The PDK used here is IHP SG13G2 with a modified .lib file: the timing, capacitance and power values were changed, while the .lef, .gds and wire RC files are unchanged. All results below are for the modified .lib, and differ from what the original PDK gives.

`config.mk`:
```
export PLATFORM = ihp-sg13g2
export DESIGN_NAME = modstick_master
export DESIGN_NICKNAME = d
export VERILOG_FILES = /design/src/rtl/modstick_master_pkg.sv /design/src/rtl/modstick_master_crc16.sv /design/src/rtl/modstick_master.sv
export SDC_FILE = /design/constraint.sdc
export NUM_CORES = 1
export LEC_CHECK = 0
export ABC_AREA = 0
export BUFFER_PORTS_ARGS = -buffer_cell sg13g2_buf_2
export CAP_MARGIN = 20
export CORE_MARGIN = 20
export CORE_UTILIZATION = 30
export DETAILED_ROUTE_END_ITERATION = 8
export LIB_FILES = /design/modified/sg13g2_stdcell_typ_1p20V_25C.lib
export MAX_ROUTING_LAYER = Metal4
export SYNTH_ARGS = -nofsm -noshare
export SYNTH_HDL_FRONTEND = slang
export SYNTH_SLANG_ARGS = --single-unit
```
`constraint.sdc`:
```
create_clock -name clk -period 4 [get_ports clk]
set_input_delay 0.6 -clock clk [delete_from_list [all_inputs] [get_ports clk]]
set_output_delay 0.6 -clock clk [all_outputs]
set_load 0.03 [all_outputs]
```
`src/rtl/modstick_master_pkg.sv`:
```
// Shared encodings and constants for the Modbus RTU bus master.
// Also holds the byte-wide CRC-16/Modbus update function.
package modstick_master_pkg;

  typedef enum logic [2:0] {
    ST_RECV,
    ST_CHECK,
    ST_BUS,
    ST_WAIT_ACK,
    ST_TX
  } state_t;

  typedef enum logic [1:0] {
    RESP_READ,
    RESP_WRITE,
    RESP_EXC
  } resp_t;

  localparam logic [7:0]  FC_READ_HOLD      = 8'h03;
  localparam logic [7:0]  FC_WRITE_SINGLE   = 8'h06;
  localparam logic [7:0]  EXC_ILLEGAL_FC    = 8'h01;
  localparam logic [7:0]  EXC_ILLEGAL_VALUE = 8'h03;
  localparam logic [7:0]  EXC_TIMEOUT       = 8'h04;
  localparam logic [15:0] CRC_INIT          = 16'hFFFF;
  localparam logic [15:0] CRC_POLY          = 16'hA001;
  localparam int          MAX_QTY           = 8;
  localparam int          FRAME_LEN         = 8;

  function automatic logic [15:0] crc16_update(input logic [15:0] crc, input logic [7:0] data);
    logic [15:0] c;
    c = crc ^ {8'h00, data};
    for (int i = 0; i < 8; i++) begin
      c = c[0] ? ((c >> 1) ^ CRC_POLY) : (c >> 1);
    end
    return c;
  endfunction

endpackage

```
`src/rtl/modstick_master_crc16.sv`:
```
// Byte-wide CRC-16/Modbus accumulator with synchronous clear.
module crc16_modbus
  import modstick_master_pkg::*;
(
  input  logic        clk,
  input  logic        reset,
  input  logic        clr,
  input  logic        en,
  input  logic [7:0]  data,
  output logic [15:0] crc
);

  always_ff @(posedge clk or negedge reset) begin
    if (!reset) begin
      crc <= CRC_INIT;
    end else if (clr) begin
      crc <= CRC_INIT;
    end else if (en) begin
      crc <= crc16_update(crc, data);
    end
  end

endmodule

```
`src/rtl/modstick_master.sv`:
```
// Modbus RTU slave front end that acts as initiator on a simple register bus:
// decodes fc 03/06 requests, runs bus transactions, streams the RTU response.
module modstick_master
  import modstick_master_pkg::*;
#(
  parameter logic [7:0] SLAVE_ID    = 8'h01,
  parameter int         ACK_TIMEOUT = 8
) (
  input  logic        clk,
  input  logic        reset,
  input  logic [7:0]  rx_data,
  input  logic        rx_valid,
  input  logic        rx_eof,
  output logic [7:0]  tx_data,
  output logic        tx_valid,
  input  logic        tx_ready,
  output logic        valid,
  output logic        iswrite,
  output logic [15:0] addr,
  output logic [15:0] wdata,
  input  logic [15:0] rdata,
  input  logic        ack,
  output logic        frame_err
);

  state_t      state, state_next;
  resp_t       resp_kind;
  logic [3:0]  rx_cnt;
  logic [7:0]  req [FRAME_LEN];
  logic [15:0] rbuf [MAX_QTY];
  logic [3:0]  qty, idx;
  logic [7:0]  timer;
  logic [7:0]  exc_code, exc_next;
  logic        bcast, load_req, set_exc;
  logic [4:0]  tx_idx, pl_len, dat_off;
  logic [15:0] rx_crc, tx_crc, req_addr, req_val, word;
  logic [7:0]  tx_byte;
  logic        frame_ok, for_us, qty_ok, last_txn, timer_last, tx_fire;

  assign req_addr   = {req[2], req[3]};
  assign req_val    = {req[4], req[5]};
  assign frame_ok   = (rx_cnt == 4'd8) && (rx_crc == {req[7], req[6]});
  assign for_us     = (req[0] == SLAVE_ID) || (req[0] == 8'h00);
  assign qty_ok     = (req_val != 16'd0) && (req_val <= 16'(MAX_QTY));
  assign last_txn   = (idx + 4'd1) == qty;
  assign timer_last = timer == 8'(ACK_TIMEOUT - 1);
  assign valid      = (state == ST_BUS);
  assign tx_valid   = (state == ST_TX);
  assign tx_fire    = tx_valid && tx_ready;
  assign tx_data    = tx_valid ? tx_byte : 8'h00;

  // Only the six header bytes feed the receive CRC; the trailing two are compared against it.
  crc16_modbus u_rx_crc (
    .clk   (clk),
    .reset (reset),
    .clr   (state != ST_RECV),
    .en    ((state == ST_RECV) && rx_valid && (rx_cnt < 4'd6)),
    .data  (rx_data),
    .crc   (rx_crc)
  );

  crc16_modbus u_tx_crc (
    .clk   (clk),
    .reset (reset),
    .clr   (state != ST_TX),
    .en    (tx_fire && (tx_idx < pl_len)),
    .data  (tx_byte),
    .crc   (tx_crc)
  );

  always_comb begin
    state_next = state;
    load_req   = 1'b0;
    set_exc    = 1'b0;
    exc_next   = EXC_TIMEOUT;
    case (state)
      ST_RECV: if (rx_eof) state_next = ST_CHECK;
      ST_CHECK: begin
        state_next = ST_RECV;
        if (frame_ok && for_us) begin
          if (req[0] == 8'h00) begin
            if (req[1] == FC_WRITE_SINGLE) begin
              state_next = ST_BUS;
              load_req   = 1'b1;
            end
          end else if (req[1] == FC_READ_HOLD) begin
            if (qty_ok) begin
              state_next = ST_BUS;
              load_req   = 1'b1;
            end else begin
              state_next = ST_TX;
              set_exc    = 1'b1;
              exc_next   = EXC_ILLEGAL_VALUE;
            end
          end else if (req[1] == FC_WRITE_SINGLE) begin
            state_next = ST_BUS;
            load_req   = 1'b1;
          end else begin
            state_next = ST_TX;
            set_exc    = 1'b1;
            exc_next   = EXC_ILLEGAL_FC;
          end
        end
      end
      ST_BUS: state_next = ST_WAIT_ACK;
      ST_WAIT_ACK: begin
        if (ack) begin
          if (last_txn) state_next = bcast ? ST_RECV : ST_TX;
          else          state_next = ST_BUS;
        end else if (timer_last) begin
          state_next = bcast ? ST_RECV : ST_TX;
          set_exc    = 1'b1;
          exc_next   = EXC_TIMEOUT;
        end
      end
      ST_TX: if (tx_fire && (tx_idx == pl_len + 5'd1)) state_next = ST_RECV;
      default: state_next = ST_RECV;
    endcase
  end

  // Payload byte mux; the two CRC bytes follow the payload.
  always_comb begin
    case (resp_kind)
      RESP_READ:  pl_len = 5'd3 + {qty, 1'b0};
      RESP_WRITE: pl_len = 5'd6;
      default:    pl_len = 5'd3;
    endcase
    dat_off = tx_idx - 5'd3;
    word    = rbuf[dat_off[3:1]];
    tx_byte = 8'h00;
    if (tx_idx < pl_len) begin
      case (resp_kind)
        RESP_WRITE: tx_byte = req[tx_idx[2:0]];
        RESP_READ: begin
          if (tx_idx == 5'd0)      tx_byte = req[0];
          else if (tx_idx == 5'd1) tx_byte = FC_READ_HOLD;
          else if (tx_idx == 5'd2) tx_byte = {3'b000, qty, 1'b0};
          else                     tx_byte = dat_off[0] ? word[7:0] : word[15:8];
        end
        default: begin
          if (tx_idx == 5'd0)      tx_byte = req[0];
          else if (tx_idx == 5'd1) tx_byte = req[1] | 8'h80;
          else                     tx_byte = exc_code;
        end
      endcase
    end else if (tx_idx == pl_len) begin
      tx_byte = tx_crc[7:0];
    end else begin
      tx_byte = tx_crc[15:8];
    end
  end

  always_ff @(posedge clk or negedge reset) begin
    if (!reset) begin
      state     <= ST_RECV;
      rx_cnt    <= 4'd0;
      qty       <= 4'd0;
      idx       <= 4'd0;
      timer     <= 8'd0;
      resp_kind <= RESP_EXC;
      exc_code  <= 8'h00;
      bcast     <= 1'b0;
      tx_idx    <= 5'd0;
      addr      <= 16'h0000;
      wdata     <= 16'h0000;
      iswrite   <= 1'b0;
      frame_err <= 1'b0;
    end else begin
      state     <= state_next;
      frame_err <= (state == ST_CHECK) && !frame_ok;
      if (state != ST_RECV)                  rx_cnt <= 4'd0;
      else if (rx_valid && rx_cnt != 4'd9)   rx_cnt <= rx_cnt + 4'd1;
      if (load_req) begin
        addr      <= req_addr;
        wdata     <= req_val;
        iswrite   <= (req[1] == FC_WRITE_SINGLE);
        qty       <= (req[1] == FC_WRITE_SINGLE) ? 4'd1 : req_val[3:0];
        idx       <= 4'd0;
        bcast     <= (req[0] == 8'h00);
        resp_kind <= (req[1] == FC_WRITE_SINGLE) ? RESP_WRITE : RESP_READ;
      end
      if (set_exc) begin
        resp_kind <= RESP_EXC;
        exc_code  <= exc_next;
      end
      if (state == ST_BUS)           timer <= 8'd0;
      else if (state == ST_WAIT_ACK) timer <= timer + 8'd1;
      if (state == ST_WAIT_ACK && ack) begin
        idx <= idx + 4'd1;
        if (!iswrite) addr <= addr + 16'd1;
      end
      if (state != ST_TX) tx_idx <= 5'd0;
      else if (tx_fire)   tx_idx <= tx_idx + 5'd1;
    end
  end

  always_ff @(posedge clk) begin
    if (state == ST_RECV && rx_valid && rx_cnt < 4'd8) req[rx_cnt[2:0]] <= rx_data;
    if (state == ST_WAIT_ACK && ack && !iswrite)       rbuf[idx[2:0]] <= rdata;
  end

endmodule

```
`ihp-sg13g2_excerpts/config.mk`:
```
# Excerpt of ihp-sg13g2/config.mk
# A value set with ?= is a default, which the design's own settings replace.
export DONT_USE_CELLS += \
sg13g2_lgcp_1 \
sg13g2_sighold \
sg13g2_slgcp_1 \
sg13g2_dfrbp_2
export CORE_MARGIN ?= 17.5
export PLACE_DENSITY ?= 0.65
export MIN_ROUTING_LAYER    ?= Metal2
export MAX_ROUTING_LAYER    ?= Metal5
```
`ihp-sg13g2_excerpts/tech.lef`:
```
# Excerpt of ihp-sg13g2/lef/sg13g2_tech.lef
LAYER Metal1
  TYPE ROUTING ;
  DIRECTION HORIZONTAL ;
  PITCH 0.42 ;
  WIDTH 0.16 ;
END Metal1
LAYER Metal2
  TYPE ROUTING ;
  DIRECTION VERTICAL ;
  PITCH 0.48 ;
  WIDTH 0.20 ;
END Metal2
LAYER Metal3
  TYPE ROUTING ;
  DIRECTION HORIZONTAL ;
  PITCH 0.42 ;
  WIDTH 0.20 ;
END Metal3
LAYER Metal4
  TYPE ROUTING ;
  DIRECTION VERTICAL ;
  PITCH 0.48 ;
  WIDTH 0.20 ;
END Metal4
LAYER Metal5
  TYPE ROUTING ;
  DIRECTION HORIZONTAL ;
  PITCH 0.42 ;
  WIDTH 0.20 ;
END Metal5
# Excerpt of ihp-sg13g2/lef/sg13g2_stdcell.lef
SITE CoreSite
  CLASS CORE ;
  SIZE 0.48 BY 3.78 ;
END CoreSite
```
`ihp-sg13g2_excerpts/setRC.tcl`:
```
# Excerpt of ihp-sg13g2/setRC.tcl
# Resistance in kohm and capacitance in pF, per um of wire. Final timing uses extracted values instead.
set_layer_rc -layer Metal2 -resistance 2.53519E-03 -capacitance 1.69121E-04
set_layer_rc -layer Metal3 -resistance 1.54329E-03 -capacitance 1.82832E-04
set_layer_rc -layer Metal4 -resistance 6.31424E-04 -capacitance 1.66454E-04
set_layer_rc -layer Metal5 -resistance 6.84051E-04 -capacitance 8.57431E-05
set_wire_rc -signal -resistance 2.07259E-03 -capacitance 1.73072E-04
set_wire_rc -clock -resistance 2.48603E-03 -capacitance 1.44812E-04
```
`ihp-sg13g2_excerpts/modified/cells.lib`:
```
/* modified .lib: these are not the original PDK's values */
/* An excerpt, not the whole library; the values are the modified ones that the flow read. It holds,
   for a selection of cell families, the type with the most total area after synthesis of run 1.
   Some cells of the worst setup path after synthesis of run 1 are included. Delay tables are given
   for some arcs of that path, cut to the rows and columns near its slews and loads. Of an arc's
   conditions, only those that set its delay on the path are kept. Further tables are examples, with
   their first few index points only. Everything else is left out. */
/* /design/modified/sg13g2_stdcell_typ_1p20V_25C.lib (modified) */
library (sg13g2_stdcell_typ_1p20V_25C) {
  delay_model : table_lookup;
  capacitive_load_unit (1,pf);
  leakage_power_unit : "1pW";
  time_unit : "1ns";
  voltage_unit : "1V";
  nom_voltage : 1.2;
  power_lut_template (POWER_7x7ds1) {
    variable_1 : input_transition_time;
    variable_2 : total_output_net_capacitance;
  }
  lu_table_template (TIMING_DELAY_7x7ds1) {
    variable_1 : input_net_transition;
    variable_2 : total_output_net_capacitance;
  }
  power_lut_template (passive_POWER_7x1ds1) {
    variable_1 : input_transition_time;
  }
  cell (sg13g2_a21oi_1) {
    area : 9.072;
    cell_leakage_power : 67.5414;
    pin (Y) {
      direction : "output";
      function : "!((A1*A2)+B1)";
      max_capacitance : 0.3;
    }
    pin (A1) {
      direction : "input";
      capacitance : 0.00343587;
      rise_capacitance : 0.00340395;
      fall_capacitance : 0.00346779;
    }
    pin (A2) {
      direction : "input";
      capacitance : 0.00347642;
      rise_capacitance : 0.00352923;
      fall_capacitance : 0.0034236;
    }
    pin (B1) {
      direction : "input";
      capacitance : 0.00328125;
      rise_capacitance : 0.00336163;
      fall_capacitance : 0.00320088;
    }
  }
  cell (sg13g2_a221oi_1) {
    area : 14.5152;
    pin (Y) {
      direction : "output";
      function : "!((A1*A2)+(B1*B2)+C1)";
      max_capacitance : 0.3;
      timing () {
        related_pin : "A2";
        timing_sense : negative_unate;
        timing_type : combinational;
        when : "(A1 * B1 * !B2 * !C1)";
        cell_rise (TIMING_DELAY_7x7ds1) {
          index_1 ("0.0186, 0.0966");
          index_2 ("0.001, 0.0234");
          values ( \
            "0.0937106, 0.25144", \
            "0.117622, 0.276344" \
          );
        }
      }
    }
    pin (A1) {
      direction : "input";
      capacitance : 0.00338187;
      rise_capacitance : 0.00335302;
      fall_capacitance : 0.00341071;
    }
    pin (A2) {
      direction : "input";
      capacitance : 0.00342282;
      rise_capacitance : 0.00347787;
      fall_capacitance : 0.00336778;
    }
    pin (B1) {
      direction : "input";
      capacitance : 0.00333396;
      rise_capacitance : 0.00332448;
      fall_capacitance : 0.00334345;
    }
    pin (B2) {
      direction : "input";
      capacitance : 0.00344347;
      rise_capacitance : 0.00351718;
      fall_capacitance : 0.00336977;
    }
    pin (C1) {
      direction : "input";
      capacitance : 0.00325573;
      rise_capacitance : 0.00334404;
      fall_capacitance : 0.00316741;
    }
  }
  cell (sg13g2_a22oi_1) {
    area : 10.8486;
    pin (Y) {
      direction : "output";
      function : "!((A1*A2)+(B1*B2))";
      max_capacitance : 0.3;
      timing () {
        related_pin : "B1";
        timing_sense : negative_unate;
        timing_type : combinational;
        when : "(A1 * !A2)";
        cell_rise (TIMING_DELAY_7x7ds1) {
          index_1 ("0.0186, 0.0966");
          index_2 ("0.001, 0.0234");
          values ( \
            "0.0450396, 0.149535", \
            "0.0691989, 0.177929" \
          );
        }
      }
    }
    pin (A1) {
      direction : "input";
      capacitance : 0.00353812;
      rise_capacitance : 0.00351185;
      fall_capacitance : 0.00356438;
    }
    pin (A2) {
      direction : "input";
      capacitance : 0.00352909;
      rise_capacitance : 0.00358765;
      fall_capacitance : 0.00347054;
    }
    pin (B1) {
      direction : "input";
      capacitance : 0.00346317;
      rise_capacitance : 0.00361956;
      fall_capacitance : 0.0033068;
    }
    pin (B2) {
      direction : "input";
      capacitance : 0.00343754;
      rise_capacitance : 0.00350982;
      fall_capacitance : 0.00336528;
    }
  }
  cell (sg13g2_and2_1) {
    area : 9.072;
    cell_leakage_power : 57.7962;
    pin (X) {
      direction : "output";
      function : "(A*B)";
      max_capacitance : 0.3;
      timing () {
        related_pin : "A";
        timing_sense : positive_unate;
        timing_type : combinational;
        cell_rise (TIMING_DELAY_7x7ds1) {
          index_1 ("0.0186, 0.0966, 0.174");
          index_2 ("0.001, 0.0234, 0.039");
          values ( \
            "0.0411044, 0.0837508, 0.110847", \
            "0.0610621, 0.104312, 0.131361", \
            "0.0741588, 0.117921, 0.14511" \
          );
        }
      }
    }
    pin (A) {
      direction : "input";
      capacitance : 0.00289852;
      rise_capacitance : 0.00290058;
      fall_capacitance : 0.00289644;
    }
    pin (B) {
      direction : "input";
      capacitance : 0.00289118;
      rise_capacitance : 0.00295203;
      fall_capacitance : 0.00283032;
    }
  }
  cell (sg13g2_buf_1) {
    area : 7.2576;
    cell_leakage_power : 69.4997;
    pin (X) {
      direction : "output";
      function : "A";
      max_capacitance : 0.3;
    }
    pin (A) {
      direction : "input";
      capacitance : 0.00303294;
      rise_capacitance : 0.00307226;
      fall_capacitance : 0.00299363;
    }
  }
  cell (sg13g2_buf_8) {
    area : 23.5872;
    pin (X) {
      direction : "output";
      function : "A";
      max_capacitance : 2.4;
      timing () {
        related_pin : "A";
        timing_sense : positive_unate;
        timing_type : combinational;
        cell_rise (TIMING_DELAY_7x7ds1) {
          index_1 ("0.0186, 0.0966, 0.174");
          index_2 ("0.001, 0.1872, 0.312");
          values ( \
            "0.0346396, 0.0798008, 0.106998", \
            "0.0580807, 0.103971, 0.131076", \
            "0.0733311, 0.120439, 0.147486" \
          );
        }
      }
    }
    pin (A) {
      direction : "input";
      capacitance : 0.0114781;
      rise_capacitance : 0.0116699;
      fall_capacitance : 0.0112864;
    }
  }
  cell (sg13g2_dfrbpq_1) {
    area : 48.9888;
    cell_leakage_power : 219.522;
    pin (Q) {
      direction : "output";
      function : "IQ";
      max_capacitance : 0.3;
      timing () {
        related_pin : "CLK";
        timing_sense : non_unate;
        timing_type : rising_edge;
        cell_rise (TIMING_DELAY_7x7ds1) {
          index_1 ("0.0186, 0.0966");
          index_2 ("0.001, 0.0234");
          values ( \
            "0.128176, 0.181676", \
            "0.158984, 0.212956" \
          );
        }
      }
    }
    pin (CLK) {
      direction : "input";
      capacitance : 0.00268659;
      rise_capacitance : 0.00288027;
      fall_capacitance : 0.00246063;
      internal_power () {
        rise_power (passive_POWER_7x1ds1) {
          index_1 ("0.0186, 0.0966");
          values ( \
            "0.0180063, 0.0173766" \
          );
        }
      }
    }
    pin (D) {
      direction : "input";
      capacitance : 0.00137703;
      rise_capacitance : 0.00136724;
      fall_capacitance : 0.00138683;
    }
    pin (RESET_B) {
      direction : "input";
      capacitance : 0.00493406;
      rise_capacitance : 0.00494369;
      fall_capacitance : 0.00492603;
    }
    ff (IQ,IQN) {
      clear : "RESET_B'";
      clocked_on : "CLK";
      next_state : "D";
    }
  }
  cell (sg13g2_inv_1) {
    area : 5.4432;
    cell_leakage_power : 45.9923;
    pin (Y) {
      direction : "output";
      function : "!(A)";
      max_capacitance : 0.3;
      timing () {
        related_pin : "A";
        timing_sense : negative_unate;
        timing_type : combinational;
        cell_rise (TIMING_DELAY_7x7ds1) {
          index_1 ("0.0186, 0.0966");
          index_2 ("0.001, 0.0234");
          values ( \
            "0.0195365, 0.0806521", \
            "0.0378417, 0.12101" \
          );
        }
      }
    }
    pin (A) {
      direction : "input";
      capacitance : 0.0026954;
      rise_capacitance : 0.00274405;
      fall_capacitance : 0.00264677;
    }
  }
  cell (sg13g2_mux2_1) {
    area : 18.144;
    cell_leakage_power : 96.0722;
    pin (X) {
      direction : "output";
      function : "(!S*A0)+(S*A1)";
      max_capacitance : 0.3;
      internal_power () {
        related_pin : "S";
        rise_power (POWER_7x7ds1) {
          index_1 ("0.0186, 0.0966");
          index_2 ("0.001, 0.0234");
          values ( \
            "0.014069, 0.0146589", \
            "0.0139274, 0.0144874" \
          );
        }
      }
    }
    pin (A0) {
      direction : "input";
      capacitance : 0.00255811;
      rise_capacitance : 0.00259717;
      fall_capacitance : 0.00251903;
    }
    pin (A1) {
      direction : "input";
      capacitance : 0.00265384;
      rise_capacitance : 0.00269275;
      fall_capacitance : 0.00261493;
    }
    pin (S) {
      direction : "input";
      capacitance : 0.00464629;
      rise_capacitance : 0.00468886;
      fall_capacitance : 0.00460371;
    }
  }
  cell (sg13g2_mux4_1) {
    area : 38.1024;
    pin (X) {
      direction : "output";
      function : "(A0*(!S0*!S1))+(A1*(S0*!S1))+(A2*(!S0*S1))+(A3*(S0*S1))";
      max_capacitance : 0.3;
      timing () {
        related_pin : "S0";
        timing_sense : negative_unate;
        timing_type : combinational;
        when : "(A2 * !A3 * S1)";
        cell_fall (TIMING_DELAY_7x7ds1) {
          index_1 ("0.0186, 0.0966");
          index_2 ("0.001, 0.0234");
          values ( \
            "0.114953, 0.16271", \
            "0.138313, 0.185986" \
          );
        }
      }
    }
    pin (A0) {
      direction : "input";
      capacitance : 0.00255981;
      rise_capacitance : 0.00259981;
      fall_capacitance : 0.00251981;
    }
    pin (A1) {
      direction : "input";
      capacitance : 0.00253896;
      rise_capacitance : 0.00257651;
      fall_capacitance : 0.00250142;
    }
    pin (A2) {
      direction : "input";
      capacitance : 0.00255857;
      rise_capacitance : 0.00259698;
      fall_capacitance : 0.00252016;
    }
    pin (A3) {
      direction : "input";
      capacitance : 0.00261539;
      rise_capacitance : 0.00265272;
      fall_capacitance : 0.00257804;
    }
    pin (S0) {
      direction : "input";
      capacitance : 0.00758888;
      rise_capacitance : 0.00904421;
      fall_capacitance : 0.00613355;
    }
    pin (S1) {
      direction : "input";
      capacitance : 0.00461661;
      rise_capacitance : 0.00466744;
      fall_capacitance : 0.00456578;
    }
  }
  cell (sg13g2_nand2_1) {
    area : 7.2576;
    cell_leakage_power : 30.8733;
    pin (Y) {
      direction : "output";
      function : "!(A*B)";
      max_capacitance : 0.3;
      timing () {
        related_pin : "A";
        timing_sense : negative_unate;
        timing_type : combinational;
        cell_rise (TIMING_DELAY_7x7ds1) {
          index_1 ("0.0186, 0.0966, 0.174");
          index_2 ("0.001, 0.0234");
          values ( \
            "0.0188559, 0.072094", \
            "0.0362756, 0.107496", \
            "0.0449688, 0.135546" \
          );
        }
      }
    }
    pin (A) {
      direction : "input";
      capacitance : 0.00398258;
      rise_capacitance : 0.00404014;
      fall_capacitance : 0.00392502;
    }
    pin (B) {
      direction : "input";
      capacitance : 0.00410981;
      rise_capacitance : 0.00427252;
      fall_capacitance : 0.00394708;
    }
  }
  cell (sg13g2_nor2_1) {
    area : 7.2576;
    cell_leakage_power : 49.7541;
    pin (Y) {
      direction : "output";
      function : "!(A+B)";
      max_capacitance : 0.3;
      timing () {
        related_pin : "A";
        timing_sense : negative_unate;
        timing_type : combinational;
        cell_rise (TIMING_DELAY_7x7ds1) {
          index_1 ("0.0186, 0.0966");
          index_2 ("0.001, 0.0234, 0.039");
          values ( \
            "0.0234908, 0.0968335, 0.14711", \
            "0.0367419, 0.114262, 0.164708" \
          );
        }
      }
    }
    pin (A) {
      direction : "input";
      capacitance : 0.00285824;
      rise_capacitance : 0.00283145;
      fall_capacitance : 0.00288503;
    }
    pin (B) {
      direction : "input";
      capacitance : 0.00274392;
      rise_capacitance : 0.0028132;
      fall_capacitance : 0.00267462;
    }
  }
  cell (sg13g2_o21ai_1) {
    area : 9.072;
    cell_leakage_power : 56.988;
    pin (Y) {
      direction : "output";
      function : "!((A1+A2)*B1)";
      max_capacitance : 0.3;
      timing () {
        related_pin : "A2";
        timing_sense : negative_unate;
        timing_type : combinational;
        cell_fall (TIMING_DELAY_7x7ds1) {
          index_1 ("0.0186, 0.0966, 0.174");
          index_2 ("0.001, 0.0234, 0.039");
          values ( \
            "0.0412885, 0.140357, 0.207753", \
            "0.0656939, 0.177178, 0.245445", \
            "0.0790349, 0.207535, 0.279037" \
          );
        }
      }
      internal_power () {
        related_pin : "B1";
        rise_power (POWER_7x7ds1) {
          index_1 ("0.0186, 0.0966");
          index_2 ("0.001, 0.0234, 0.039");
          values ( \
            "0.00246838, 0.00321691, 0.0032058", \
            "0.00224484, 0.0028729, 0.0029297" \
          );
        }
      }
    }
    pin (A1) {
      direction : "input";
      capacitance : 0.00350641;
      rise_capacitance : 0.00360275;
      fall_capacitance : 0.00341008;
    }
    pin (A2) {
      direction : "input";
      capacitance : 0.00347422;
      rise_capacitance : 0.00366864;
      fall_capacitance : 0.00327981;
    }
    pin (B1) {
      direction : "input";
      capacitance : 0.00333802;
      rise_capacitance : 0.0034316;
      fall_capacitance : 0.00324443;
    }
  }
  cell (sg13g2_or2_1) {
    area : 9.072;
    cell_leakage_power : 65.4901;
    pin (X) {
      direction : "output";
      function : "(A+B)";
      max_capacitance : 0.3;
      timing () {
        related_pin : "A";
        timing_sense : positive_unate;
        timing_type : combinational;
        cell_rise (TIMING_DELAY_7x7ds1) {
          index_1 ("0.0186, 0.0966");
          index_2 ("0.001, 0.0234");
          values ( \
            "0.0326927, 0.0709578", \
            "0.0542476, 0.0928162" \
          );
        }
      }
    }
    pin (A) {
      direction : "input";
      capacitance : 0.00227125;
      rise_capacitance : 0.00226256;
      fall_capacitance : 0.00227993;
    }
    pin (B) {
      direction : "input";
      capacitance : 0.00211335;
      rise_capacitance : 0.00216104;
      fall_capacitance : 0.00206565;
    }
  }
  cell (sg13g2_tiehi) {
    area : 7.2576;
    cell_leakage_power : 23.2264;
    pin (L_HI) {
      direction : "output";
      function : "1";
    }
  }
  cell (sg13g2_xnor2_1) {
    area : 14.5152;
    cell_leakage_power : 81.8021;
    pin (Y) {
      direction : "output";
      function : "!(A^B)";
      max_capacitance : 0.3;
      timing () {
        related_pin : "A";
        timing_sense : non_unate;
        timing_type : combinational;
        cell_rise (TIMING_DELAY_7x7ds1) {
          index_1 ("0.0186, 0.0966");
          index_2 ("0.001, 0.0234, 0.039");
          values ( \
            "0.0380773, 0.13049, 0.193443", \
            "0.0573565, 0.153008, 0.216215" \
          );
        }
      }
    }
    pin (A) {
      direction : "input";
      capacitance : 0.00640884;
      rise_capacitance : 0.00644668;
      fall_capacitance : 0.006371;
    }
    pin (B) {
      direction : "input";
      capacitance : 0.00580067;
      rise_capacitance : 0.00582496;
      fall_capacitance : 0.00577639;
    }
  }
}
```
(results with the modified .lib)
# [Use of the excerpt's cells after synthesis of run 1]
[synth_cell_usage] lib_cell="dfrbpq_1" n=292 total_area_um2=14304.7
[synth_cell_usage] lib_cell="mux2_1" n=246 total_area_um2=4463.4
[synth_cell_usage] lib_cell="o21ai_1" n=126 total_area_um2=1143.1
[synth_cell_usage] lib_cell="mux4_1" n=22 total_area_um2=838.3
[synth_cell_usage] lib_cell="buf_1" n=108 total_area_um2=783.8
[synth_cell_usage] lib_cell="nand2_1" n=98 total_area_um2=711.2
[synth_cell_usage] lib_cell="nor2_1" n=93 total_area_um2=675.0
[synth_cell_usage] lib_cell="a21oi_1" n=68 total_area_um2=616.9
[synth_cell_usage] lib_cell="xnor2_1" n=42 total_area_um2=609.6
[synth_cell_usage] lib_cell="a22oi_1" n=42 total_area_um2=455.6
[synth_cell_usage] lib_cell="inv_1" n=63 total_area_um2=342.9
[synth_cell_usage] lib_cell="a221oi_1" n=23 total_area_um2=333.8
[synth_cell_usage] lib_cell="or2_1" n=16 total_area_um2=145.2
[synth_cell_usage] lib_cell="buf_8" n=6 total_area_um2=141.5
[synth_cell_usage] lib_cell="and2_1" n=14 total_area_um2=127.0
[synth_cell_usage] lib_cell="tiehi" n=1 total_area_um2=7.3
[synth_cell_usage] lib_cell="other types (23)" n=288 total_area_um2=3191.5
[synth_cell_usage] lib_cell="total" n=1548 total_area_um2=28890.9

# [Cell delays on the worst setup path before layout of run 1]
# OpenSTA, ideal clock, no wires.
[synth_path_start] kind="register to output" launch_clock_arrival_ns=0.0000
[synth_path_arcs] lib_cell="dfrbpq_1" pins="CLK to Q" edge_in_out="rise to rise" in_slew_ns=0.0000 fanout=1 load_pF=0.0117 arc_delay_ns=0.1463
[synth_path_arcs] lib_cell="buf_8" pins="A to X" edge_in_out="rise to rise" in_slew_ns=0.0476 fanout=7 load_pF=0.0283 arc_delay_ns=0.0500
[synth_path_arcs] lib_cell="buf_4" pins="A to X" edge_in_out="rise to rise" in_slew_ns=0.0179 fanout=10 load_pF=0.0368 arc_delay_ns=0.0618
[synth_path_arcs] lib_cell="buf_4" pins="A to X" edge_in_out="rise to rise" in_slew_ns=0.0329 fanout=10 load_pF=0.0476 arc_delay_ns=0.0723
[synth_path_arcs] lib_cell="buf_2" pins="A to X" edge_in_out="rise to rise" in_slew_ns=0.0395 fanout=10 load_pF=0.0576 arc_delay_ns=0.0940
[synth_path_arcs] lib_cell="buf_2" pins="A to X" edge_in_out="rise to rise" in_slew_ns=0.0781 fanout=10 load_pF=0.0557 arc_delay_ns=0.1042
[synth_path_arcs] lib_cell="mux4_1" pins="S0 to X" edge_in_out="rise to fall" in_slew_ns=0.0758 fanout=1 load_pF=0.0034 arc_delay_ns=0.1371
[synth_path_arcs] lib_cell="a221oi_1" pins="A2 to Y" edge_in_out="fall to rise" in_slew_ns=0.0234 fanout=1 load_pF=0.0037 arc_delay_ns=0.1140
[synth_path_arcs] lib_cell="o21ai_1" pins="A2 to Y" edge_in_out="rise to fall" in_slew_ns=0.0922 fanout=1 load_pF=0.0033 arc_delay_ns=0.0757
[synth_path_arcs] lib_cell="a22oi_1" pins="B1 to Y" edge_in_out="fall to rise" in_slew_ns=0.0480 fanout=2 load_pF=0.0082 arc_delay_ns=0.0883
[synth_path_arcs] lib_cell="a21oi_1" pins="A2 to Y" edge_in_out="rise to fall" in_slew_ns=0.0877 fanout=1 load_pF=0.0300 arc_delay_ns=0.1569
[synth_path_end] t_arrival_ns=1.1007 t_required_ns=3.4000 slack_ns=2.2993

(results with the modified .lib)
==> flow_summary_export.csv, run 1 <==
group,metric,value,unit
worst_setup_path,r2r.worst_path.cells,14,
floorplan,fp.dieW,350,um
sta,setup_violations,0,
sta,fin_tns_setup,0,ps
worst_setup_path,critPathMaxFanout,8,
route,drt-total-wl,61000,um
clock_tree,post-cts-setup-buffers,0,
route,ant_nets,0,
power_and_ir_drop,p_total,11.4,mW
floorplan,num_rows,81,
worst_setup_path,start_kind,"flop",
global_routing,grt_usage,8.81,%
route,first_pass_iters,6,
worst_setup_path,cpLargestDelayFamily,"buffers and inverters",
worst_setup_path,rrSetupSlack,1800,ps
floorplan,die_height,350,um
sta,drv_slew,0,
sta,drv_fanout,0,
floorplan,core_area,94900,um2
logic_synthesis,seq_area_frac_synth,49.5,%
clock_tree,ctsHoldBuffers,0,
logic_synthesis,synth_seq_cells,292,
cells_and_area,drive_gt1_share,7.58,%
worst_setup_path,timing.rr.start,"tx_idx[0]",
global_routing,grt_max_degree,9,
route,drc,0,
cells_and_area,utilization,34.4,%
cells_and_area,fin_nets,1862,
clock_tree,ctsResizeCount,0,
floorplan,io_pins,74,
floorplan,design.die.area,123000,um2
worst_setup_path,cp.required,3400,ps
cells_and_area,fin_cells,1834,
clock_tree,cts.sinks,292,
cells_and_area,multi_input_area,12800,um2
logic_synthesis,synth_area,28900,um2
route,vias,11960,
power_and_ir_drop,power_density,349,nW/um2
min_path,hold_path.startpoint,"rbuf[5][15]",
sta,fmax,429,MHz
placement,hpwl,47600,um
route,drtIter0Drc,736,
cells_and_area,antenna_cells,0,
worst_setup_path,critPathBufInv,5,
sta,rsz0062_at_grt,"no",
worst_setup_path,cpMostUsedCell,"buf_1",
worst_setup_path,slowest_delay,280,ps
sta,max_slew_margin,81.1,%
worst_setup_path,critPathSlowestCell,"a221oi_1",
sta,finalHoldViolCount,0,
sta,tightest_slew,475,ps
global_routing,antenna_found_initial,0,
worst_setup_path,crit_path_end_kind,"output port",
clock_tree,numCtsBuffers,46,
placement,gp_congestion,0.603,
global_routing,overflow,0,
logic_synthesis,syn-instance-count,1548,
clock_tree,clockRootBuffer,"buf_16",
worst_setup_path,crit_arrival,1730,ps
cells_and_area,syn_to_final_growth,13.1,%
sta,post-route-min-period,2330,ps
cells_and_area,fillers,5957,
route,routedWlPerCell,33.2,um
global_routing,grt_pass1_vias,12284,
floorplan,tapCellCount,0,
min_path,min_path_cells,1,
worst_setup_path,critical_path.cell_chain,"buf_1 > buf_1 > buf_1 > buf_1 > mux4_1 > mux2_1 > a221oi_1 > nand2b_1 > a21oi_1 > buf_2",
sta,skew,6.61,ps
clock_tree,clkTransAtPathRegs,20,ps
clock_tree,h-tree-depth,3,
logic_synthesis,yosysUniqueCellTypes,39,
worst_setup_path,worstSetupPathType,"reg -> out",
logic_synthesis,synth.avg_cell_area,18.7,um2
sta,timing.hold.ws,227,ps
outcome,outcome,"complete, no violations",
cells_and_area,seqCellArea,14300,um2
placement,io_buffers,73,
sta,finalCritPeriodShare,58.3,%
power_and_ir_drop,p_leak,1670,nW
placement,placed_cells,1784,
job,drv_cap,0,
worst_setup_path,r2r-end,"u_tx_crc.crc[15]",
clock_tree,cts.path.max_buffers,3,
min_path,hp-class,"reg -> reg",
global_routing,grt_pass1_wl,91300,um
floorplan,start_util,30.4,%
clock_tree,clock_latency,170,ps
clock_tree,cts_tree,"done",
min_path,hold_end,"rbuf[5][15]",
route,vias_per_cell,6.52,
logic_synthesis,yosysWarnings,1,
power_and_ir_drop,vdd_drop_max,0.00611,V
## flip-flops by register name, indices dropped and copies added, names as in the netlist
signal / cells
state: 3
tx_idx: 5
timer: 8
idx: 4
addr: 16
qty: 4
wdata: 16
rbuf: 128
exc_code: 3
rx_cnt: 4
resp_kind: 2
iswrite: 1
req: 64
u_tx_crc.crc: 16
bcast: 1
u_rx_crc.crc: 16
frame_err: 1
## synthesized netlist by cell type (all sizes together)
library cell | count | share of area (%)
nand4 | 17 | 0.64
mux2 | 248 | 16
nor3 | 29 | 0.91
xnor2 | 42 | 2.1
nor4 | 15 | 0.64
xor2 | 33 | 1.7
or4 | 4 | 0.20
nand3b | 8 | 0.35
and4 | 1 | 0.050
or2 | 16 | 0.50
or3 | 6 | 0.26
nand3 | 48 | 1.5
nor2b | 21 | 0.68
inv | 68 | 1.3
and2 | 14 | 0.44
a21o | 14 | 0.62
mux4 | 22 | 2.9
dfrbpq | 292 | 50
tiehi | 1 | 0.025
nand2 | 99 | 2.5
a22oi | 42 | 1.6
nor2 | 93 | 2.3
and3 | 6 | 0.26
nand2b | 33 | 1.1
a221oi | 23 | 1.2
a21oi | 70 | 2.2
buf | 157 | 5.0
o21ai | 126 | 4.0
## logic make-up after synthesis
family                    Yosys count  synth area share [%]
AOI/OAI and AO/OA                 275                  9.54
xor gates and xnor gates           75                  3.77
buffers and inverters             225                  6.32
DFF                               292                  49.5
muxes                             270                  18.5
other                               1                0.0251
and+or+nand+nor                   410                  12.3
## report_power, final
group / total (mW) / switching (mW) / internal (mW)
clock: 2.79 / 0.980 / 1.81
sequential: 7.42 / 0.272 / 7.15
combinational: 1.19 / 0.506 / 0.682
total: 11.4 / 1.76 / 9.64
## cells in the final DEF (no fill, tap or decap), drive strengths merged, types with 42 or more instances in the layout
cell and instances:
o21ai 126, dfrbpq 292, buf 252, a22oi 42
mux2 248, xnor2 42, nor2 93, nand2 99
tiehi 192, nand3 48, inv 68, a21oi 70
## through the flow
step | setup slack (ps) | cell area [um2]
after floorplan | 2300 | 30300
after global routing | 1540 | 32700
after detailed placement | 1870 | 30400
final | 1670 | 32700
after CTS | 1660 | 32700
after global placement | 1920 | 30400
## final cells by class
cell class | count | share of cell area, %
Inverter | 68 | 1.16
Sequential cell | 292 | 43.8
Timing Repair Buffer | 202 | 4.89
Multi-Input combinational cell | 1030 | 39.0
Tie cell | 192 | 4.26
Clock buffer | 50 | 6.87
## metal layers
layer | vias up | GRT usage [%] | wire, um
Metal1 | 6015 | - | -
Metal2 | 5633 | 15.1 | 30500
Metal3 | 312 | 10.8 | 28500
Metal4 | 0 | 0 | 1870
Metal5 | - | - | 0
## worst max path at each step
stage                   start               to  depth (start not counted)
floorplan           tx_idx[1]       tx_data[0]                         10
global placement    tx_idx[0]       tx_data[1]                         12
CTS                 tx_idx[0]       tx_data[1]                         12
finish              tx_idx[0]       tx_data[3]                         10
detailed placement  tx_idx[0]  u_tx_crc.crc[0]                         14
global route        tx_idx[1]       tx_data[2]                         13
Power figures use the tool's default switching activity.
==> run 2, diff against run 1 <==
- clock period: 4 -> 2.4 ns (I/O delays scaled with it)
(results with the modified .lib)
==> flow_summary_export.csv, run 2 (synthesis results as in run 1) <==
group,metric,value,unit
clock_tree,numCtsBuffers,46,
floorplan,tapCellCount,0,
worst_setup_path,critPathMaxFanout,8,
cells_and_area,fin_cells,1836,
clock_tree,clockRootBuffer,"buf_16",
route,drc,0,
route,routedWlPerCell,33.6,um
placement,hpwl,48200,um
power_and_ir_drop,power_density,581,nW/um2
route,highest_layer,"Metal4",
route,drtIter0Drc,675,
route,vias_per_cell,6.52,
sta,fmax,465,MHz
global_routing,grt_pass1_vias,12313,
clock_tree,clock_latency,180,ps
power_and_ir_drop,p_leak,1660,nW
sta,max_slew_margin,80.1,%
floorplan,fp.dieW,350,um
cells_and_area,layout_commonest_cell,"dfrbpq_1",
placement,dpl_cell_area,30500,um2
placement,pre_cts_ws,319,ps
worst_setup_path,worstSetupPathType,"reg -> reg",
cells_and_area,fin_nets,1864,
placement,gp_congestion,0.650,
job,drv_cap,0,
route,first_pass_iters,4,
cells_and_area,syn_to_final_growth,13.2,%
floorplan,start_util,30.4,%
floorplan,die_height,350,um
sta,rsz0062_at_grt,"no",
clock_tree,cts.sinks,292,
sta,post-route-min-period,2150,ps
route,wl_metal4,1800,um
clock_tree,cts_tree,"done",
global_routing,grt_usage,8.96,%
sta,fin_tns_setup,0,ps
cells_and_area,final_cell_mix,"dfrbpq_1 (292), mux2_1 (246), tiehi (192)",
route,vias,11971,
floorplan,io_pins,74,
sta,drv_slew,0,
sta,skew,11.2,ps
clock_tree,h-tree-depth,3,
sta,setup_violations,0,
sta,finalHoldViolCount,0,
clock_tree,ctsResizeCount,0,
route,ant_nets,0,
clock_tree,clkTransAtPathRegs,20,ps
outcome,outcome,"complete, no violations",
sta,drv_fanout,0,
floorplan,design.die.area,123000,um2
min_path,hp-class,"reg -> reg",
sta,finalCritPeriodShare,89.6,%
worst_setup_path,crit_path_end_kind,"flop",
cells_and_area,drive_gt1_share,8.06,%
route,route.metal3.wl,28900,um
sta,worst_slack,250,ps
route,drt-metal2-wl,31000,um
global_routing,overflow,0,
worst_setup_path,crit_arrival,2220,ps
floorplan,core_area,94900,um2
global_routing,grt_pass1_wl,92700,um
worst_setup_path,cp.required,2470,ps
sta,tightest_slew,499,ps
worst_setup_path,start_kind,"flop",
route,drt-total-wl,61700,um
cells_and_area,antenna_cells,0,
clock_tree,ctsHoldBuffers,0,
floorplan,num_rows,81,
cells_and_area,utilization,34.5,%
placement,placed_cells,1786,
cells_and_area,final_cell_area,32700,um2
clock_tree,post-cts-setup-buffers,0,
power_and_ir_drop,vdd_drop_max,0.00813,V
global_routing,antenna_found_initial,0,
global_routing,grt_max_degree,9,
placement,io_buffers,73,
cells_and_area,largest_reg_flops,128,
clock_tree,cts.path.max_buffers,3,
[run 2: report_power, final]
group,internal [mW],switching [mW]
clock network,3.01,1.66
logic,1.14,0.895
registers,11.9,0.391
[run 2: path summary, 6_finish.rpt]
kind | start | endpoint | slack [ps] | cells past startpoint
max | tx_idx[3] | u_tx_crc.crc[14] | 250 | 13
min | rbuf[2][3] | rbuf[2][3] | 230 | 1
max reg2reg | tx_idx[3] | u_tx_crc.crc[14] | 250 | 13
min reg2reg | rbuf[2][3] | rbuf[2][3] | 230 | 1
max in group asynchronous | reset | wdata[14] | 1490 | 5
min in group asynchronous | reset | frame_err | 360 | 1
[run 2: layout make-up]
type	count	area, um2
Sequential cell	292	14300
Inverter	68	379
Tie cell	192	1390
Clock buffer	50	2250
Fill cell	5966	62200
Multi-Input combinational cell	1030	12800
Timing Repair Buffer	204	1630
[run 2: through the flow]
step	power, mW	hold WS [ps]
6_report	19.0	227
4_1_cts	19.0	228
5_1_grt	19.4	235
3_3_place_gp	14.3	223
3_5_place_dp	14.4	224
2_1_floorplan	13.9	206
[run 2: worst max-delay path: stages, from the launching register on]
cell      delay (ps)
dfrbpq_1         240
xor2_1           270
buf_1            160
mux2_1           110
a221oi_1         160
a221oi_1         100
a221oi_1         240
a221oi_1         130
a21oi_2          110
xnor2_1          110
xnor2_1           90
xor2_1           150
xor2_1            80
o21ai_1           90
[run 2: layer usage]
layer | vias up | GRT usage (%)
Metal4 | 0 | 0.0758
Metal1 | 6022 | -
Metal3 | 310 | 11.0
Metal5 | - | -
Metal2 | 5639 | 15.3
==> run 3, diff against run 2 <==
- RECOVER_POWER: not set -> 25
(results with the modified .lib)
==> flow_summary_export.csv, run 3 (synthesis results as in run 1) <==
group,metric,value,unit
cells_and_area,fillers,5978,
worst_setup_path,cp.depth,13,
cells_and_area,syn_to_final_growth,13.1,%
worst_setup_path,crit_path_end_kind,"flop",
sta,drv_fanout,0,
job,drv_cap,0,
cells_and_area,final_cell_mix,"dfrbpq_1 (292), mux2_1 (246), tiehi (192)",
placement,dpl_cell_area,30500,um2
sta,finalCritPeriodShare,90.4,%
worst_setup_path,cpMostUsedCell,"a221oi_1",
worst_setup_path,r2r.worst_path.cells,13,
route,route.metal3.wl,29000,um
global_routing,grt_pass1_vias,12313,
floorplan,fp.dieW,350,um
worst_setup_path,critPathBufInv,1,
min_path,hold_path.startpoint,"rbuf[2][3]",
cells_and_area,final_cell_area,32700,um2
worst_setup_path,cp.required,2470,ps
global_routing,grt_use_metal4,0.0758,%
worst_setup_path,critical_path.cell_chain,"xor2_1 > buf_1 > mux2_1 > a221oi_1 > a221oi_1 > a221oi_1 > a221oi_1 > a21oi_2 > xnor2_1 > xnor2_1 > xor2_1 > xor2_1 > o21ai_1",
worst_setup_path,critPathMaxFanout,8,
clock_tree,clock_latency,180,ps
cells_and_area,drive_gt1_share,7.03,%
placement,hpwl,48200,um
route,drt-total-wl,61700,um
route,first_pass_iters,4,
floorplan,die_height,350,um
cells_and_area,antenna_cells,0,
clock_tree,ctsResizeCount,0,
floorplan,io_pins,74,
min_path,min_path_cells,1,
worst_setup_path,crit_arrival,2240,ps
global_routing,busiest_layer,"Metal2",
cells_and_area,fin_nets,1864,
clock_tree,post-cts-setup-buffers,0,
route,ant_nets,0,
route,drt-metal2-wl,31000,um
route,vias_per_cell,6.48,
clock_tree,numCtsBuffers,46,
power_and_ir_drop,p_leak,1660,nW
floorplan,core_area,94900,um2
worst_setup_path,slowest_delay,280,ps
sta,drv_slew,0,
global_routing,grt_usage,8.96,%
worst_setup_path,worstSetupPathType,"reg -> reg",
cells_and_area,layout_commonest_cell,"dfrbpq_1",
worst_setup_path,timing.rr.start,"tx_idx[3]",
placement,io_buffers,73,
clock_tree,h-tree-depth,3,
sta,skew,11.0,ps
sta,finalHoldViolCount,0,
global_routing,grt_util_metal3,11.0,%
global_routing,use_metal2,15.3,%
power_and_ir_drop,power_density,582,nW/um2
floorplan,design.die.area,123000,um2
sta,post-route-min-period,2170,ps
floorplan,start_util,30.4,%
route,drtIter0Drc,662,
sta,setup_violations,0,
sta,tightest_slew,498,ps
placement,gp_congestion,0.650,
clock_tree,cts_tree,"done",
route,drc,0,
clock_tree,clockRootBuffer,"buf_16",
worst_setup_path,crit_start,"tx_idx[3]",
clock_tree,cts.path.max_buffers,3,
route,routedWlPerCell,33.6,um
placement,placed_cells,1786,
global_routing,grt_max_degree,9,
worst_setup_path,rrSetupSlack,230,ps
worst_setup_path,critPathSlowestCell,"xor2_1",
clock_tree,ctsHoldBuffers,0,
cells_and_area,largest_reg_flops,128,
min_path,hp-class,"reg -> reg",
min_path,hold_end,"rbuf[2][3]",
floorplan,tapCellCount,0,
global_routing,antenna_found_initial,0,
sta,rsz0062_at_grt,"no",
route,wl_metal4,1750,um
power_and_ir_drop,vdd_drop_max,0.00812,V
outcome,outcome,"complete, no violations",
clock_tree,clkTransAtPathRegs,20,ps
route,vias,11904,
global_routing,grt_pass1_wl,92700,um
sta,fin_tns_setup,0,ps
worst_setup_path,r2r-end,"u_tx_crc.crc[14]",
worst_setup_path,cpLargestDelayFamily,"compound AO/OA/AOI/OAI gates",
sta,max_slew_margin,80.1,%
worst_setup_path,start_kind,"flop",
sta,fmax,461,MHz
cells_and_area,fin_cells,1836,
floorplan,num_rows,81,
clock_tree,cts.sinks,292,
global_routing,overflow,0,
-- run 3: how the worst max path moves through the flow --
stage | end | slack (ps)
floorplan | u_tx_crc.crc[14] | 850
global placement | u_tx_crc.crc[0] | 400
detailed placement | u_tx_crc.crc[14] | 320
CTS | tx_data[1] | 290
global route | tx_data[1] | 110
finish | u_tx_crc.crc[14] | 230
-- run 3: metrics by stage --
stage,power [mW],utilization (%),worst slack [ps],hold WS (ps)
CTS,19.0,34.5,291,228
floorplan,13.9,-,847,206
global placement,14.3,32.1,403,223
finish,19.0,34.4,230,227
detailed placement,14.4,32.1,319,224
global route,19.4,34.4,111,235
-- run 3: power by group --
| part | switching [mW] | internal (mW) |
|---|---|---|
| Clock | 1.66 | 3.01 |
| Combinational | 0.894 | 1.14 |
| Sequential | 0.393 | 11.9 |
-- run 3: worst register-to-register path: stages (launching register included) --
cell      delay [ps]
dfrbpq_1         230
xor2_1           280
buf_1            160
mux2_1           110
a221oi_1         170
a221oi_1         100
a221oi_1         260
a221oi_1         130
a21oi_2          110
xnor2_1          110
xnor2_1           90
xor2_1           150
xor2_1            80
o21ai_1           90
-- run 3: layout make-up --
cell class | instances | area [um2] | share of cell area, %
tie | 192 | 1390 | 4.26
timing repair buffer | 204 | 1600 | 4.90
sequential | 292 | 14300 | 43.8
multi-input combinational | 1030 | 12800 | 39.0
clock buffer | 50 | 2250 | 6.87
inverter | 68 | 379 | 1.16
-- run 3: per-layer routing --
metal	vias to the layer above	part of all wire, %
Metal5	-	0
Metal4	0	2.8
Metal3	302	47
Metal2	5581	50
Metal1	6021	-
